===== src/rtl/serial_add_ctrl.sv =====
// Bit-serial adder with an IDLE/RUN/DONE controller. One sum bit is produced per RUN cycle, LSB first.
// Optional signed-overflow flag is enabled by defining SERIAL_ADD_OVF_EN; otherwise ovf is tied low.
module serial_add_ctrl #(
  parameter int WIDTH = 8
) (
  input  logic             i_clk,
  input  logic             reset,
  input  logic             start,
  input  logic [WIDTH-1:0] a_in,
  input  logic [WIDTH-1:0] b_in,
  output logic             busy,
  output logic             done,
  output logic [WIDTH-1:0] sum,
  output logic             cout,
  output logic             ovf
);

  localparam int CW = (WIDTH > 1) ? $clog2(WIDTH) : 1;

  typedef enum logic [1:0] {IDLE, RUN, DONE} state_t;
  typedef enum logic {NO_CARRY, CARRY} carry_t;

  state_t           state;
  carry_t           carry;
  carry_t           carry_nxt;
  logic [CW-1:0]    cnt;
  logic [WIDTH-1:0] a_sh;
  logic [WIDTH-1:0] b_sh;
  logic             a0;
  logic             b0;
  logic             s_bit;
  logic             last;

  always_comb begin
    a0        = a_sh[0];
    b0        = b_sh[0];
    s_bit     = a0 ^ b0 ^ (carry == CARRY);
    last      = (cnt == CW'(WIDTH - 1));
    carry_nxt = carry;
    // Carry is a two-state Mealy machine: set on generate (1,1), cleared on kill (0,0).
    case (carry)
      NO_CARRY: if (a0 && b0)   carry_nxt = CARRY;
      CARRY:    if (!a0 && !b0) carry_nxt = NO_CARRY;
      default:  carry_nxt = NO_CARRY;
    endcase
  end

  always_ff @(posedge i_clk) begin
    if (reset) begin
      state <= IDLE;
      busy  <= 1'b0;
      done  <= 1'b0;
      sum   <= '0;
      cout  <= 1'b0;
      carry <= NO_CARRY;
      cnt   <= '0;
      a_sh  <= '0;
      b_sh  <= '0;
    end else begin
      case (state)
        IDLE: begin
          done <= 1'b0;
          if (start) begin
            a_sh  <= a_in;
            b_sh  <= b_in;
            carry <= NO_CARRY;
            cnt   <= '0;
            sum   <= '0;
            cout  <= 1'b0;
            busy  <= 1'b1;
            state <= RUN;
          end
        end
        RUN: begin
          sum[cnt] <= s_bit;
          carry    <= carry_nxt;
          a_sh     <= a_sh >> 1;
          b_sh     <= b_sh >> 1;
          cnt      <= cnt + 1'b1;
          if (last) begin
            cout  <= (carry_nxt == CARRY);
            busy  <= 1'b0;
            done  <= 1'b1;
            state <= DONE;
          end
        end
        DONE: begin
          done  <= 1'b0;
          state <= IDLE;
        end
        default: begin
          busy  <= 1'b0;
          done  <= 1'b0;
          state <= IDLE;
        end
      endcase
    end
  end

`ifdef SERIAL_ADD_OVF_EN
  // On the final RUN cycle the shifters hold the operand MSBs, so no extra sign registers are needed.
  always_ff @(posedge i_clk) begin
    if (reset)
      ovf <= 1'b0;
    else if (state == IDLE && start)
      ovf <= 1'b0;
    else if (state == RUN && last)
      ovf <= (a0 == b0) && (s_bit != a0);
  end
`else
  assign ovf = 1'b0;
`endif

endmodule

===== config.mk =====
export PLATFORM = ihp-sg13g2
export DESIGN_NAME = serial_add_ctrl
export DESIGN_NICKNAME = d
export VERILOG_FILES = /design/src/rtl/serial_add_ctrl.sv
export SDC_FILE = /design/constraint.sdc
export NUM_CORES = 1
export LEC_CHECK = 0
export BUFFER_PORTS_ARGS = -buffer_cell sg13g2_buf_2
export CAP_MARGIN = 40
export CORE_UTILIZATION = 50
export CTS_CLUSTER_SIZE = 7
export DETAILED_ROUTE_END_ITERATION = 10
export PLACE_DENSITY = 0.79
export SETUP_SLACK_MARGIN = 0.2
export SLEW_MARGIN = 25
export SYNTH_ARGS = -nofsm -noshare
export SYNTH_HDL_FRONTEND = slang
export SYNTH_SLANG_ARGS = --single-unit

===== constraint.sdc =====
create_clock -name i_clk -period 1.2 [get_ports i_clk]
set_clock_uncertainty 0.1 [all_clocks]
set_input_delay 0.12 -clock i_clk [delete_from_list [all_inputs] [get_ports i_clk]]
set_output_delay 0.12 -clock i_clk [all_outputs]
set_load 0.05 [all_outputs]

# == Word level (Yosys, flattened, before mapping) ==
# Cells that the tools add are included.
# totals
register_bits,33
latchBits,0
rom_bits,0
n_memories,0
output_inout_bits,12
ram_bits,0
# op_classes
mux,24
n_reduce_logical,12
n_shift,0
addsub,1
multipliers,0
n_lt_le_gt_ge,2
div_mod_pow,0
n_eq_ne,5
bitwise_logic,5
# op_table
cell,n
8-bit case mux with 2 select lines,3
8-bit 2-to-1 mux,3
8-bit bitwise mux,1
1-bit 2-to-1 mux,7
1-bit case mux with 2 select lines,3
3-bit case mux with 2 select lines,1
3-bit AND reduction,2
"3-bit by 4-bit < comparator with 1-bit output, second input constant",1
2-bit 2-to-1 mux,2
"2-bit != test, second input constant",2
2-bit case mux with 2 select lines,1
2-bit AND reduction,2
"3-bit by 1-bit adder with 3-bit output, second input constant",1
1-bit demux with 3-bit select,1
"3-bit equality test, second input constant",1
"3-bit by 1-bit >= comparator with 1-bit output, second input constant",1
1-bit logical AND,3
3-bit 2-to-1 mux,1
1-bit NOT,3
1-bit case mux with 3 select lines,1
"2-bit by 1-bit equality test with 1-bit output, second input constant",1
"2-bit equality test, second input constant",1
1-bit logical NOT,2
2-bit logical NOT,1
other kinds (3),4

# == Logic depth before layout (Yosys ltp) ==
# Gate-level depths: netlist of the first run.
# logic_depth
word_depth,6
mapped_depth,7

# == Worst setup path before layout of the first run ==
# No wires, ideal clock.
# synth_timing
path_type,register to register
from,reg state[0]
to,reg cout
n_path_buf,2
t_required_ns,0.975
arrival_time_ns,0.827
path_stages_with_launch,7
slack_ns,0.149
setup_ns,0.125
synth_period_minus_slack_ns,1.051
cell_sequence,dfrbpq_1 > buf_8 > nor2b_2 > buf_8 > nand4_1 > nand2b_1 > a21oi_2
# synth_between
elab_chain_cells,3
# synth_lines
element,line,rtl
"start, declared",23,state_t state;
"start signal, assigned",50,state <= IDLE;
"start signal, assigned",71,state <= RUN;
"start signal, assigned",84,state <= DONE;
2-bit by 1-bit equality test with 1-bit output / 2-bit logical NOT (equally long branches),60,case (state)
2-bit != test (no source line) / 2-bit nonzero test (equally long branches),-,
3-bit AND reduction (no source line),-,
"end signal, assigned",81,cout <= (carry_nxt == CARRY);
"end, declared",14,"output logic cout,"
# Several ways; a longest one is shown, not always the timed one.
# A chain may end at the register's enable or synchronous reset.

# == Worst setup path in the final report of the first run ==
# layout_timing
from,reg state[0]
to,reg b_sh[3]
# layout_between
elab_chain_cells,3
# layout_lines
element,line,rtl
2-bit by 1-bit equality test with 1-bit output / 2-bit logical NOT (equally long branches),60,
2-bit nonzero test (no source line) / 2-bit != test (equally long branches),-,
2-bit AND reduction (no source line),-,
"end signal, assigned",65,b_sh <= b_in;
"end signal, assigned",78,b_sh <= b_sh >> 1;
"end, declared",28,logic [WIDTH-1:0] b_sh;
# Several ways; a longest one is shown, not always the timed one.

==> out/metrics.yaml, run 1 <==
run_status:
  outcome: "finished clean"
floorplan:
  pin_count: 31
  n_tap_cell: 0
  initial_utilization_pct: 51.7
  core_um2: 5810
  fp-row-count: 20
  die-width_um: 112
  die_h_um: 112
  die-area_um2: 12600
timing:
  fmax_mhz: 1020
  maxSlewHeadroom_pct: 92.1
  setup_tns_ns: 0
  drv_slew: 0
  setup_violations: 0
  worstMarginPinSlew_ns: 0.199
  rsz0062_at_grt: "true"
  finalHoldViolCount: 0
  period_share_pct: 81.9
  drv_fanout: 0
  fin_crit_ns: 0.983
critical_path:
  crit_type: "reg -> reg"
  rrSetupSlack_ns: 0.22
  start_kind: "flop"
  endpoint_kind: "flop"
  crit_start: "state[0]"
  r2r_end: "b_sh[3]"
  reg2reg_depth: 5
  critPathRequiredTime_ns: 1.19
  setup.worst_path.end: "b_sh[3]"
  cp_max_fo: 8
  arrival_ns: 0.97
  r2r_start: "state[0]"
flow_run:
  maxCapViolCount: 0
power:
  clkPwrFrac_pct: 23.7
  p_int_mw: 1.95
  leakagePower_nw: 141
  power.density_nw_per_um2: 615
  switching_power_mw: 0.417
  comb_power_share_pct: 9.9
  p_seq_share_pct: 66.4
  switching_share_pct: 17.6
  peakVddDrop_v: 0.00435
global_route:
  grt_pass1_vias: 1462
  grt_pass1_wl_um: 8580
  antenna_found_initial: 0
  grt_overflow: 0
  grt_max_degree: 9
  track_usage_pct: 6.17
clock_network:
  cts_root_buffer: "buf_4"
  clock_latency_ns: 0.22
  clk_path_buf_depth: 2
  clkTransAtPathRegs_ns: 0.04
  cts_tree: "built"
  cts.sinks: 33
  cts-buffers-inserted: 9
  htreeDepth: 3
layout:
  area_delta_synth_final_pct: 28.6
  fin_area_um2: 3860
  fillers: 295
  antenna_cells: 0
  ff_latch_area_um2: 1620
  drive_gt1_share_pct: 21.9
  nets: 283
  multiInputGateArea_um2: 1260
detailed_routing:
  viasPerCell: 5.10
  wl_metal2_um: 3230
  wl_metal4_um: 63
  drt_iter0_drc: 44
  routed_wl_um: 5270
  metal3_length_um: 1980
  vias: 1373
  first_pass_iters: 4
  post_drt_wl_per_cell_um: 19.6
  ant_nets: 0
  route.detailed.drc: 0
synth:
  synth_warnings: 1
  ys_seq_elements: 33
  synth_area_leader_cell: "dfrbpq_1"
  seq_area_frac_synth_pct: 53.9
  netlist_area_um2: 3000
  synth.distinct_cells: 25
  synth_area_leaders: "dfrbpq_1 54%, nor2_1 10%, mux2_1 7.9%"
  yosysTopAreaCellShare_pct: 53.9
  synthesis.area_per_instance_um2: 17.0
  synth_cells: 176
worst_hold_path:
  worst_hold_path_type: "in -> reg"
placement:
  post-dp-hpwl_um: 3860
  portBuffers: 29
  dpl_cell_area_um2: 3480
  gp_congestion: 0.467
==> worst min-delay path by stage <==
stage	endpoint	cells past startpoint	from	slack, ns
finish	cnt[2]	3	reset	0.04
global route	cnt[2]	3	reset	0.04
CTS	cnt[2]	3	reset	0.03
detailed placement	sum[3]	2	sum[3]	0.18
global placement	sum[4]	2	sum[4]	0.18
floorplan	a_sh[7]	2	a_in[7]	0.13
==> synth_stat cells, drive strengths merged <==
cell type	n
nand2b	5
nand2	3
nor2	42
nor3	15
nor2b	3
a221oi	1
a22oi	3
nand4	2
dfrbpq	33
a21oi	7
and3	2
tiehi	1
nand3	14
inv	3
tielo	1
mux2	13
buf	12
xnor2	2
o21ai	13
and2	1
==> area by class of cell <==
class | count | share of cell area (%)
timing repair buffer | 57 | 14.2
sequential | 33 | 42.1
multi-input combinational | 126 | 32.5
inverter | 3 | 0.423
clock buffer | 9 | 3.39
tie | 34 | 6.40
clock inverter | 7 | 0.988
==> through the flow <==
stage | power (mW) | worst slack, ns | hold slack, ns | utilization [%] | instances
2_1_floorplan | 1.74 | 0.174 | 0.134 | - | 208
3_3_place_gp | 1.78 | 0.128 | 0.177 | 59.9 | 240
3_5_place_dp | 1.79 | 0.135 | 0.182 | 59.9 | 240
4_1_cts | 2.36 | 0.203 | 0.0340 | 64.5 | 263
5_1_grt | 2.46 | 0.145 | 0.0400 | 66.4 | 269
6_report | 2.37 | 0.217 | 0.0385 | 66.4 | 269
==> registers in the layout (all words and copies together) (netlist names) <==
signal  count
state       2
sum         8
done        1
busy        1
a_sh        8
cout        1
b_sh        8
carry       1
cnt         3
==> worst max-delay path, stage by stage, from the launching register on <==
cell      delay [ns]
dfrbpq_2        0.22
o21ai_1         0.14
buf_2           0.13
buf_2           0.13
nor2_1          0.06
nor3_1          0.07
==> routing by layer <==
layer / track usage (%) / up-vias / part of all wire (%)
Metal2: 16.9 / 583 / 61
Metal5: 0 / - / 0
Metal3: 8.78 / 16 / 38
Metal1: - / 774 / -
Metal4: 0 / 0 / 1.2
==> power by group through the flow <==
| stage | logic [mW] | clock network, mW | registers, mW |
|---|---|---|---|
| after floorplan | 0.152 | 0 | 1.59 |
| after global placement | 0.194 | 0 | 1.59 |
| after detailed placement | 0.198 | 0 | 1.59 |
| after CTS | 0.213 | 0.577 | 1.57 |
| after global routing | 0.259 | 0.626 | 1.58 |
| final | 0.235 | 0.563 | 1.57 |
==> cell families after synthesis <==
kind of cell	Yosys count	share of synthesized area, %
AOI/OAI and AO/OA	24	7.80
xor gates and xnor gates	2	0.968
other	2	0.484
DFF	33	53.9
buffers and inverters	15	4.90
and+or+nand+nor	87	24.1
muxes	13	7.86
==> placed cells by master, fill, tap and decap left out <==
master	instances
inv_1	10
nand3_1	14
nor2b_1	2
a221oi_1	1
nor3_2	4
tiehi	33
a21oi_1	6
xnor2_1	2
nor2b_2	1
buf_2	36
nand4_1	2
o21ai_1	13
mux2_1	13
nor3_1	11
dfrbpq_1	29
nand2b_1	4
and2_1	1
and3_1	2
dlygate4sd3_1	3
tielo	1
buf_4	10
buf_8	2
a21oi_2	1
nand2b_2	1
a22oi_1	3
nor2_1	42
nand2_1	3
dfrbpq_2	4
buf_1	15
==> what timing repair did <==
item | in CTS | in global routing
setup buffers | 4 | 6
hold endpoints to repair | 6 | 0
cloned | 0 | 0
endpoints found under the setup margin | 24 | 24
gates resized for setup | 3 | 15
hold buffers | 3 | 0
pin swaps | 0 | 2
Power figures use the tool's default switching activity.
==> run 2, diff against run 1 <==
- clock period: 1.2 -> 1 ns (I/O delays scaled with it)
==> run 2 against run 1 <==
Net effect:
- total power is 25% higher
- worst setup slack got worse by 0.22 ns
- cell area rose by 13%
- worst hold slack worse by 0.0046 ns
- sequential power is 20% higher
- cell count is 4.1% higher
- largest power group unchanged
- critical path depth down 1
==> out/metrics.yaml, run 2 (synthesis gave the netlist of run 1 again) <==
run_status:
  outcome: "finished clean"  # unchanged
layout:
  largestRegisters: "a_sh: 8 flops, b_sh: 8 flops, sum: 8 flops"  # unchanged
  final_cell_mix: "33 x tiehi, 26 x dfrbpq_1, 25 x buf_2"  # was 42 x nor2_1, 36 x buf_2, 33 x tiehi
  layout_commonest_cell: "tiehi"  # was nor2_1
  drive_gt1_share_pct: 36.4  # was 21.9%
  fin_cells: 280  # was 269
  final_util_pct: 74.9  # was 66.4%
  nets: 294  # was 283
  area_delta_synth_final_pct: 45.0  # was 28.6%
  antenna_cells: 0  # unchanged
detailed_routing:
  routed_wl_um: 5950  # was 5270 um
  drt_iter0_drc: 56  # was 44
  ant_nets: 0  # unchanged
  route.detailed.drc: 0  # unchanged
  post_drt_wl_per_cell_um: 21.3  # was 19.6 um
  viasPerCell: 5.30  # was 5.10
  vias: 1484  # was 1373
  first_pass_iters: 4  # unchanged
critical_path:
  arrival_ns: 0.99  # was 0.97 ns
  slowest_delay_ns: 0.23  # was 0.22 ns
  critPathRequiredTime_ns: 0.99  # was 1.19 ns
  cp_max_fo: 5  # was 8
  start_kind: "flop"  # unchanged
  path_cells: "nor2b_2 -> nand4_1 -> buf_1 -> o21ai_1"  # was o21ai_1 -> buf_2 -> buf_2 -> nor2_1 -> nor3_1
  endpoint_kind: "flop"  # unchanged
  crit_type: "reg -> reg"  # unchanged
  worst_path_max_delay_cell: "dfrbpq_2"  # unchanged
clock_network:
  cts_root_buffer: "buf_4"  # unchanged
  clock_latency_ns: 0.22  # about the same
  clk_path_buf_depth: 2  # unchanged
  cts-buffers-inserted: 9  # unchanged
  cts.sinks: 33  # unchanged
  htreeDepth: 3  # unchanged
  clkTransAtPathRegs_ns: 0.04  # about the same
  cts_tree: "built"  # unchanged
timing:
  drv_slew: 0  # unchanged
  setup_tns_ns: 0  # unchanged
  worstMarginPinSlew_ns: 0.239  # was 0.199 ns
  drv_fanout: 0  # unchanged
  period_share_pct: 99.8  # was 81.9%
  fin_crit_ns: 0.998  # was 0.983 ns
  rsz0062_at_grt: "true"  # unchanged
  maxSlewHeadroom_pct: 90.5  # was 92.1%
  setup_violations: 0  # unchanged
  fmax_mhz: 1000  # was 1020 MHz
  finalHoldViolCount: 0  # unchanged
placement:
  portBuffers: 29  # unchanged
  post-dp-hpwl_um: 3860  # about the same
  placed_cells: 246  # was 240
  gp_congestion: 0.473  # was 0.467
floorplan:
  die-width_um: 112  # unchanged
  initial_utilization_pct: 51.7  # unchanged
  n_tap_cell: 0  # unchanged
  pin_count: 31  # unchanged
  die-area_um2: 12600  # unchanged
  fp-row-count: 20  # unchanged
  die_h_um: 112  # unchanged
  core_um2: 5810  # unchanged
power:
  power.density_nw_per_um2: 681  # was 615 nW/um^2
  peakVddDrop_v: 0.00641  # was 0.00435 V
  leakagePower_nw: 127  # was 141 nW
global_route:
  track_usage_pct: 6.48  # was 6.17%
  grt_overflow: 0  # unchanged
  grt_pass1_wl_um: 8880  # was 8580 um
  antenna_found_initial: 0  # unchanged
  grt_pass1_vias: 1469  # was 1462
  grt_max_degree: 9  # unchanged
worst_hold_path:
  worst_hold_path_type: "in -> reg"  # unchanged
flow_run:
  maxCapViolCount: 0  # unchanged
run 2: cell types whose count changed in the layout (fill, tap and decap cells not counted), sizes merged:
cell	change
buf	+11
run 2: final timing paths:
check	start	end	slack, ns	depth (start not counted)
setup / recovery	state[0]	sum[7]	0.002	4
hold / removal	a_in[2]	a_sh[2]	0.03	3
setup reg to reg	state[0]	sum[7]	0.002	4
hold reg to reg	sum[2]	sum[2]	0.19	2
run 2: area by class of cell:
cell class / count / area [um^2]
Inverter: 3 / 16.3
Tie cell: 34 / 247
Clock inverter: 7 / 38.1
Sequential cell: 33 / 1630
Fill cell: 246 / 1460
Multi-Input combinational cell: 126 / 1400
Clock buffer: 9 / 131
Timing Repair Buffer: 68 / 884
run 2: metrics by stage:
stage	hold slack, ns	setup WS [ns]	total power, mW	instance area (um^2)
after floorplan	0.114	-0.0234	2.12	3350
after global placement	0.177	0.0324	2.17	3600
after detailed placement	0.181	-0.00895	2.17	3600
after CTS	0.0167	0.0342	2.89	4000
after global routing	0.0154	-0.0311	3.07	4350
final	0.0339	0.00193	2.96	4350
run 2: per-layer routing:
layer,vias up,wire (um),global-route usage (%)
Metal1,798,-,-
Metal2,643,3360,17.7
Metal3,43,2360,9.30
Metal4,0,234,0
Metal5,-,0,0
run 2: what timing repair did:
item / 4_1_cts / 5_1_grt
setup buffers: 12 / 3
hold endpoints to repair: 4 / 0
setup endpoints to repair: 33 / 41
gates resized for setup: 19 / 50
cloned: 0 / 0
pin swaps: 9 / 17
hold buffers: 3 / 0
run 2: power breakdown:
group | switching, mW | internal (mW)
logic | 0.189 | 0.208
clock network | 0.323 | 0.350
registers | 0.0293 | 1.86
run 2: critical path: cells and delay by family, from the launching register on:
| kind | cells | cell delay, ns |
|---|---|---|
| and+or+nand+nor | 2 | 0.33 |
| buffers and inverters | 1 | 0.13 |
| DFF | 1 | 0.23 |
| AOI/OAI and AO/OA | 1 | 0.08 |
==> run 3, diff against run 2 <==
- REMOVE_ABC_BUFFERS: unset -> 1
==> run 3 against run 2 <==
Net effect:
- the run now ends with negative setup slack unresolved
- sequential cell count is the same
- critical path depth rose by 2
- global-route usage rose by 0.22 points
- routed wire length about the same
- critical path type unchanged
==> out/metrics.yaml, run 3 (synthesis gave the netlist of run 1 again) <==
critical_path:
  endpoint_kind: "flop"  # unchanged
  cp_max_fo: 7  # was 5
  crit_type: "reg -> reg"  # unchanged
  start_kind: "flop"  # unchanged
  slowest_delay_ns: 0.22  # was 0.23 ns
  r2r_start: "state[0]"  # unchanged
  arrival_ns: 0.99  # about the same
  path_cells: "buf_1 -> nand2b_2 -> buf_4 -> mux2_1 -> nor2_1 -> nor3_1"  # was nor2b_2 -> nand4_1 -> buf_1 -> o21ai_1
  crit_start: "state[0]"  # unchanged
  worst_path_max_delay_cell: "dfrbpq_2"  # unchanged
  critPathRequiredTime_ns: 0.98  # was 0.99 ns
timing:
  fin_crit_ns: 1.00  # was 0.998 ns
  finalWorstSetupSlack_ns: -0.00192  # was 0.00193 ns
  fmax_mhz: 998  # was 1000 MHz
  drv_slew: 0  # unchanged
  rsz0062_at_grt: "true"  # unchanged
  setup_violations: 1  # was 0
  period_share_pct: 100  # was 99.8%
  drv_fanout: 0  # unchanged
  maxSlewHeadroom_pct: 92.2  # was 90.5%
  worstMarginPinSlew_ns: 0.196  # was 0.239 ns
  finalHoldViolCount: 0  # unchanged
layout:
  final_cell_mix: "41 x buf_2, 34 x nor2_1, 33 x tiehi"  # was 33 x tiehi, 26 x dfrbpq_1, 25 x buf_2
  nets: 292  # was 294
  largestRegisters: "a_sh: 8 flops, b_sh: 8 flops, sum: 8 flops"  # unchanged
  antenna_cells: 0  # unchanged
  area_delta_synth_final_pct: 37.0  # was 45.0%
  layout_commonest_cell: "buf_2"  # was tiehi
  multiInputGateArea_um2: 1330  # was 1400 um^2
  ff_latch_area_um2: 1630  # unchanged
  fin_area_um2: 4110  # was 4350 um^2
  fillers: 281  # was 246
  drive_gt1_share_pct: 33.1  # was 36.4%
  final_util_pct: 70.8  # was 74.9%
placement:
  dpl_cell_area_um2: 3580  # was 3600 um^2
  portBuffers: 29  # unchanged
  gp_congestion: 0.464  # was 0.473
  post-dp-hpwl_um: 4030  # was 3860 um
global_route:
  grt_pass1_wl_um: 9130  # was 8880 um
  antenna_found_initial: 0  # unchanged
  grt_overflow: 0  # unchanged
  grt_pass1_vias: 1513  # was 1469
  track_usage_pct: 6.70  # was 6.48%
  grt_max_degree: 9  # unchanged
power:
  leakagePower_nw: 132  # was 127 nW
  peakVddDrop_v: 0.00535  # was 0.00641 V
  power.density_nw_per_um2: 708  # was 681 nW/um^2
clock_network:
  clkTransAtPathRegs_ns: 0.04  # about the same
  cts-buffers-inserted: 9  # unchanged
  cts_tree: "built"  # unchanged
  clock_latency_ns: 0.22  # about the same
  cts.sinks: 33  # unchanged
  cts_root_buffer: "buf_4"  # unchanged
  clk_path_buf_depth: 2  # unchanged
  htreeDepth: 3  # unchanged
detailed_routing:
  first_pass_iters: 4  # unchanged
  drt_iter0_drc: 128  # was 56
  metal3_length_um: 2250  # was 2360 um
  route.detailed.drc: 0  # unchanged
  wl_metal4_um: 257  # was 234 um
  post_drt_wl_per_cell_um: 21.4  # was 21.3 um
  wl_metal2_um: 3400  # was 3360 um
  ant_nets: 0  # unchanged
  vias: 1482  # was 1484
  routed_wl_um: 5950  # about the same
  viasPerCell: 5.33  # was 5.30
run_status:
  outcome: "complete, but fails checks"  # was finished clean
  violations: "negative setup slack"
floorplan:
  die-width_um: 112  # unchanged
  pin_count: 31  # unchanged
  initial_utilization_pct: 51.7  # unchanged
  n_tap_cell: 0  # unchanged
  die_h_um: 112  # unchanged
  fp-row-count: 20  # unchanged
  die-area_um2: 12600  # unchanged
  core_um2: 5810  # unchanged
worst_hold_path:
  worst_hold_path_type: "in -> reg"  # unchanged
  min-delay-start: "reset"  # was a_in[2]
flow_run:
  maxCapViolCount: 0  # unchanged
run 3: worst max-delay path: cells and delay by family (launching register included):
kind          cells  cell delay [ns]
simple gates      3             0.20
flops             1             0.22
mux               1             0.13
buf+inv           2             0.22
run 3: path summary, 6_finish.rpt:
check / slack (ns) / depth (start not counted) / endpoint
hold reg to reg: 0.19 / 2 / sum[0]
setup / recovery: -0.002 / 6 / a_sh[3]
hold / removal: 0.07 / 3 / cnt[2]
setup reg to reg: -0.002 / 6 / a_sh[3]
run 3: through the flow:
| stage | setup WS (ns) | power [mW] | setup TNS, ns | hold slack, ns | cells |
|---|---|---|---|---|---|
| 4_1_cts | 0.0513 | 2.88 | 0 | 0.0393 | 273 |
| 3_5_place_dp | -0.0373 | 2.16 | -0.122 | 0.181 | 249 |
| 6_report | -0.00192 | 2.91 | -0.00192 | 0.0663 | 278 |
| 2_1_floorplan | -0.282 | 2.06 | -5.01 | 0.0499 | 196 |
| 5_1_grt | -0.0386 | 3.02 | -0.334 | 0.0439 | 278 |
| 3_3_place_gp | -0.00669 | 2.16 | -0.00669 | 0.176 | 249 |
run 3: power breakdown:
| part | switching [mW] | internal (mW) |
|---|---|---|
| Clock | 0.332 | 0.350 |
| Sequential | 0.0267 | 1.86 |
| Combinational | 0.171 | 0.165 |
| Total | 0.530 | 2.38 |
run 3: what timing repair did:
action                     CTS  global route
hold buffers                 2             0
gates resized for setup     29            27
setup endpoints to repair   34            37
pin swaps                    8            11
hold endpoints to repair     2             0
setup buffers                6             5
run 3: cell type report:
cell class / count / area share, %
clock buffer: 9 / 3.18
sequential: 33 / 39.7
tie: 34 / 6.01
multi-input combinational: 126 / 32.4
inverter: 3 / 0.442
timing repair buffer: 66 / 17.4
clock inverter: 7 / 0.928
run 3: layer usage:
metal	vias up	part of all wire, %	GRT usage [%]
Metal4	4	4.3	0
Metal2	640	57	18.1
Metal3	43	38	9.74
Metal1	795	-	-
Metal5	-	0.62	0
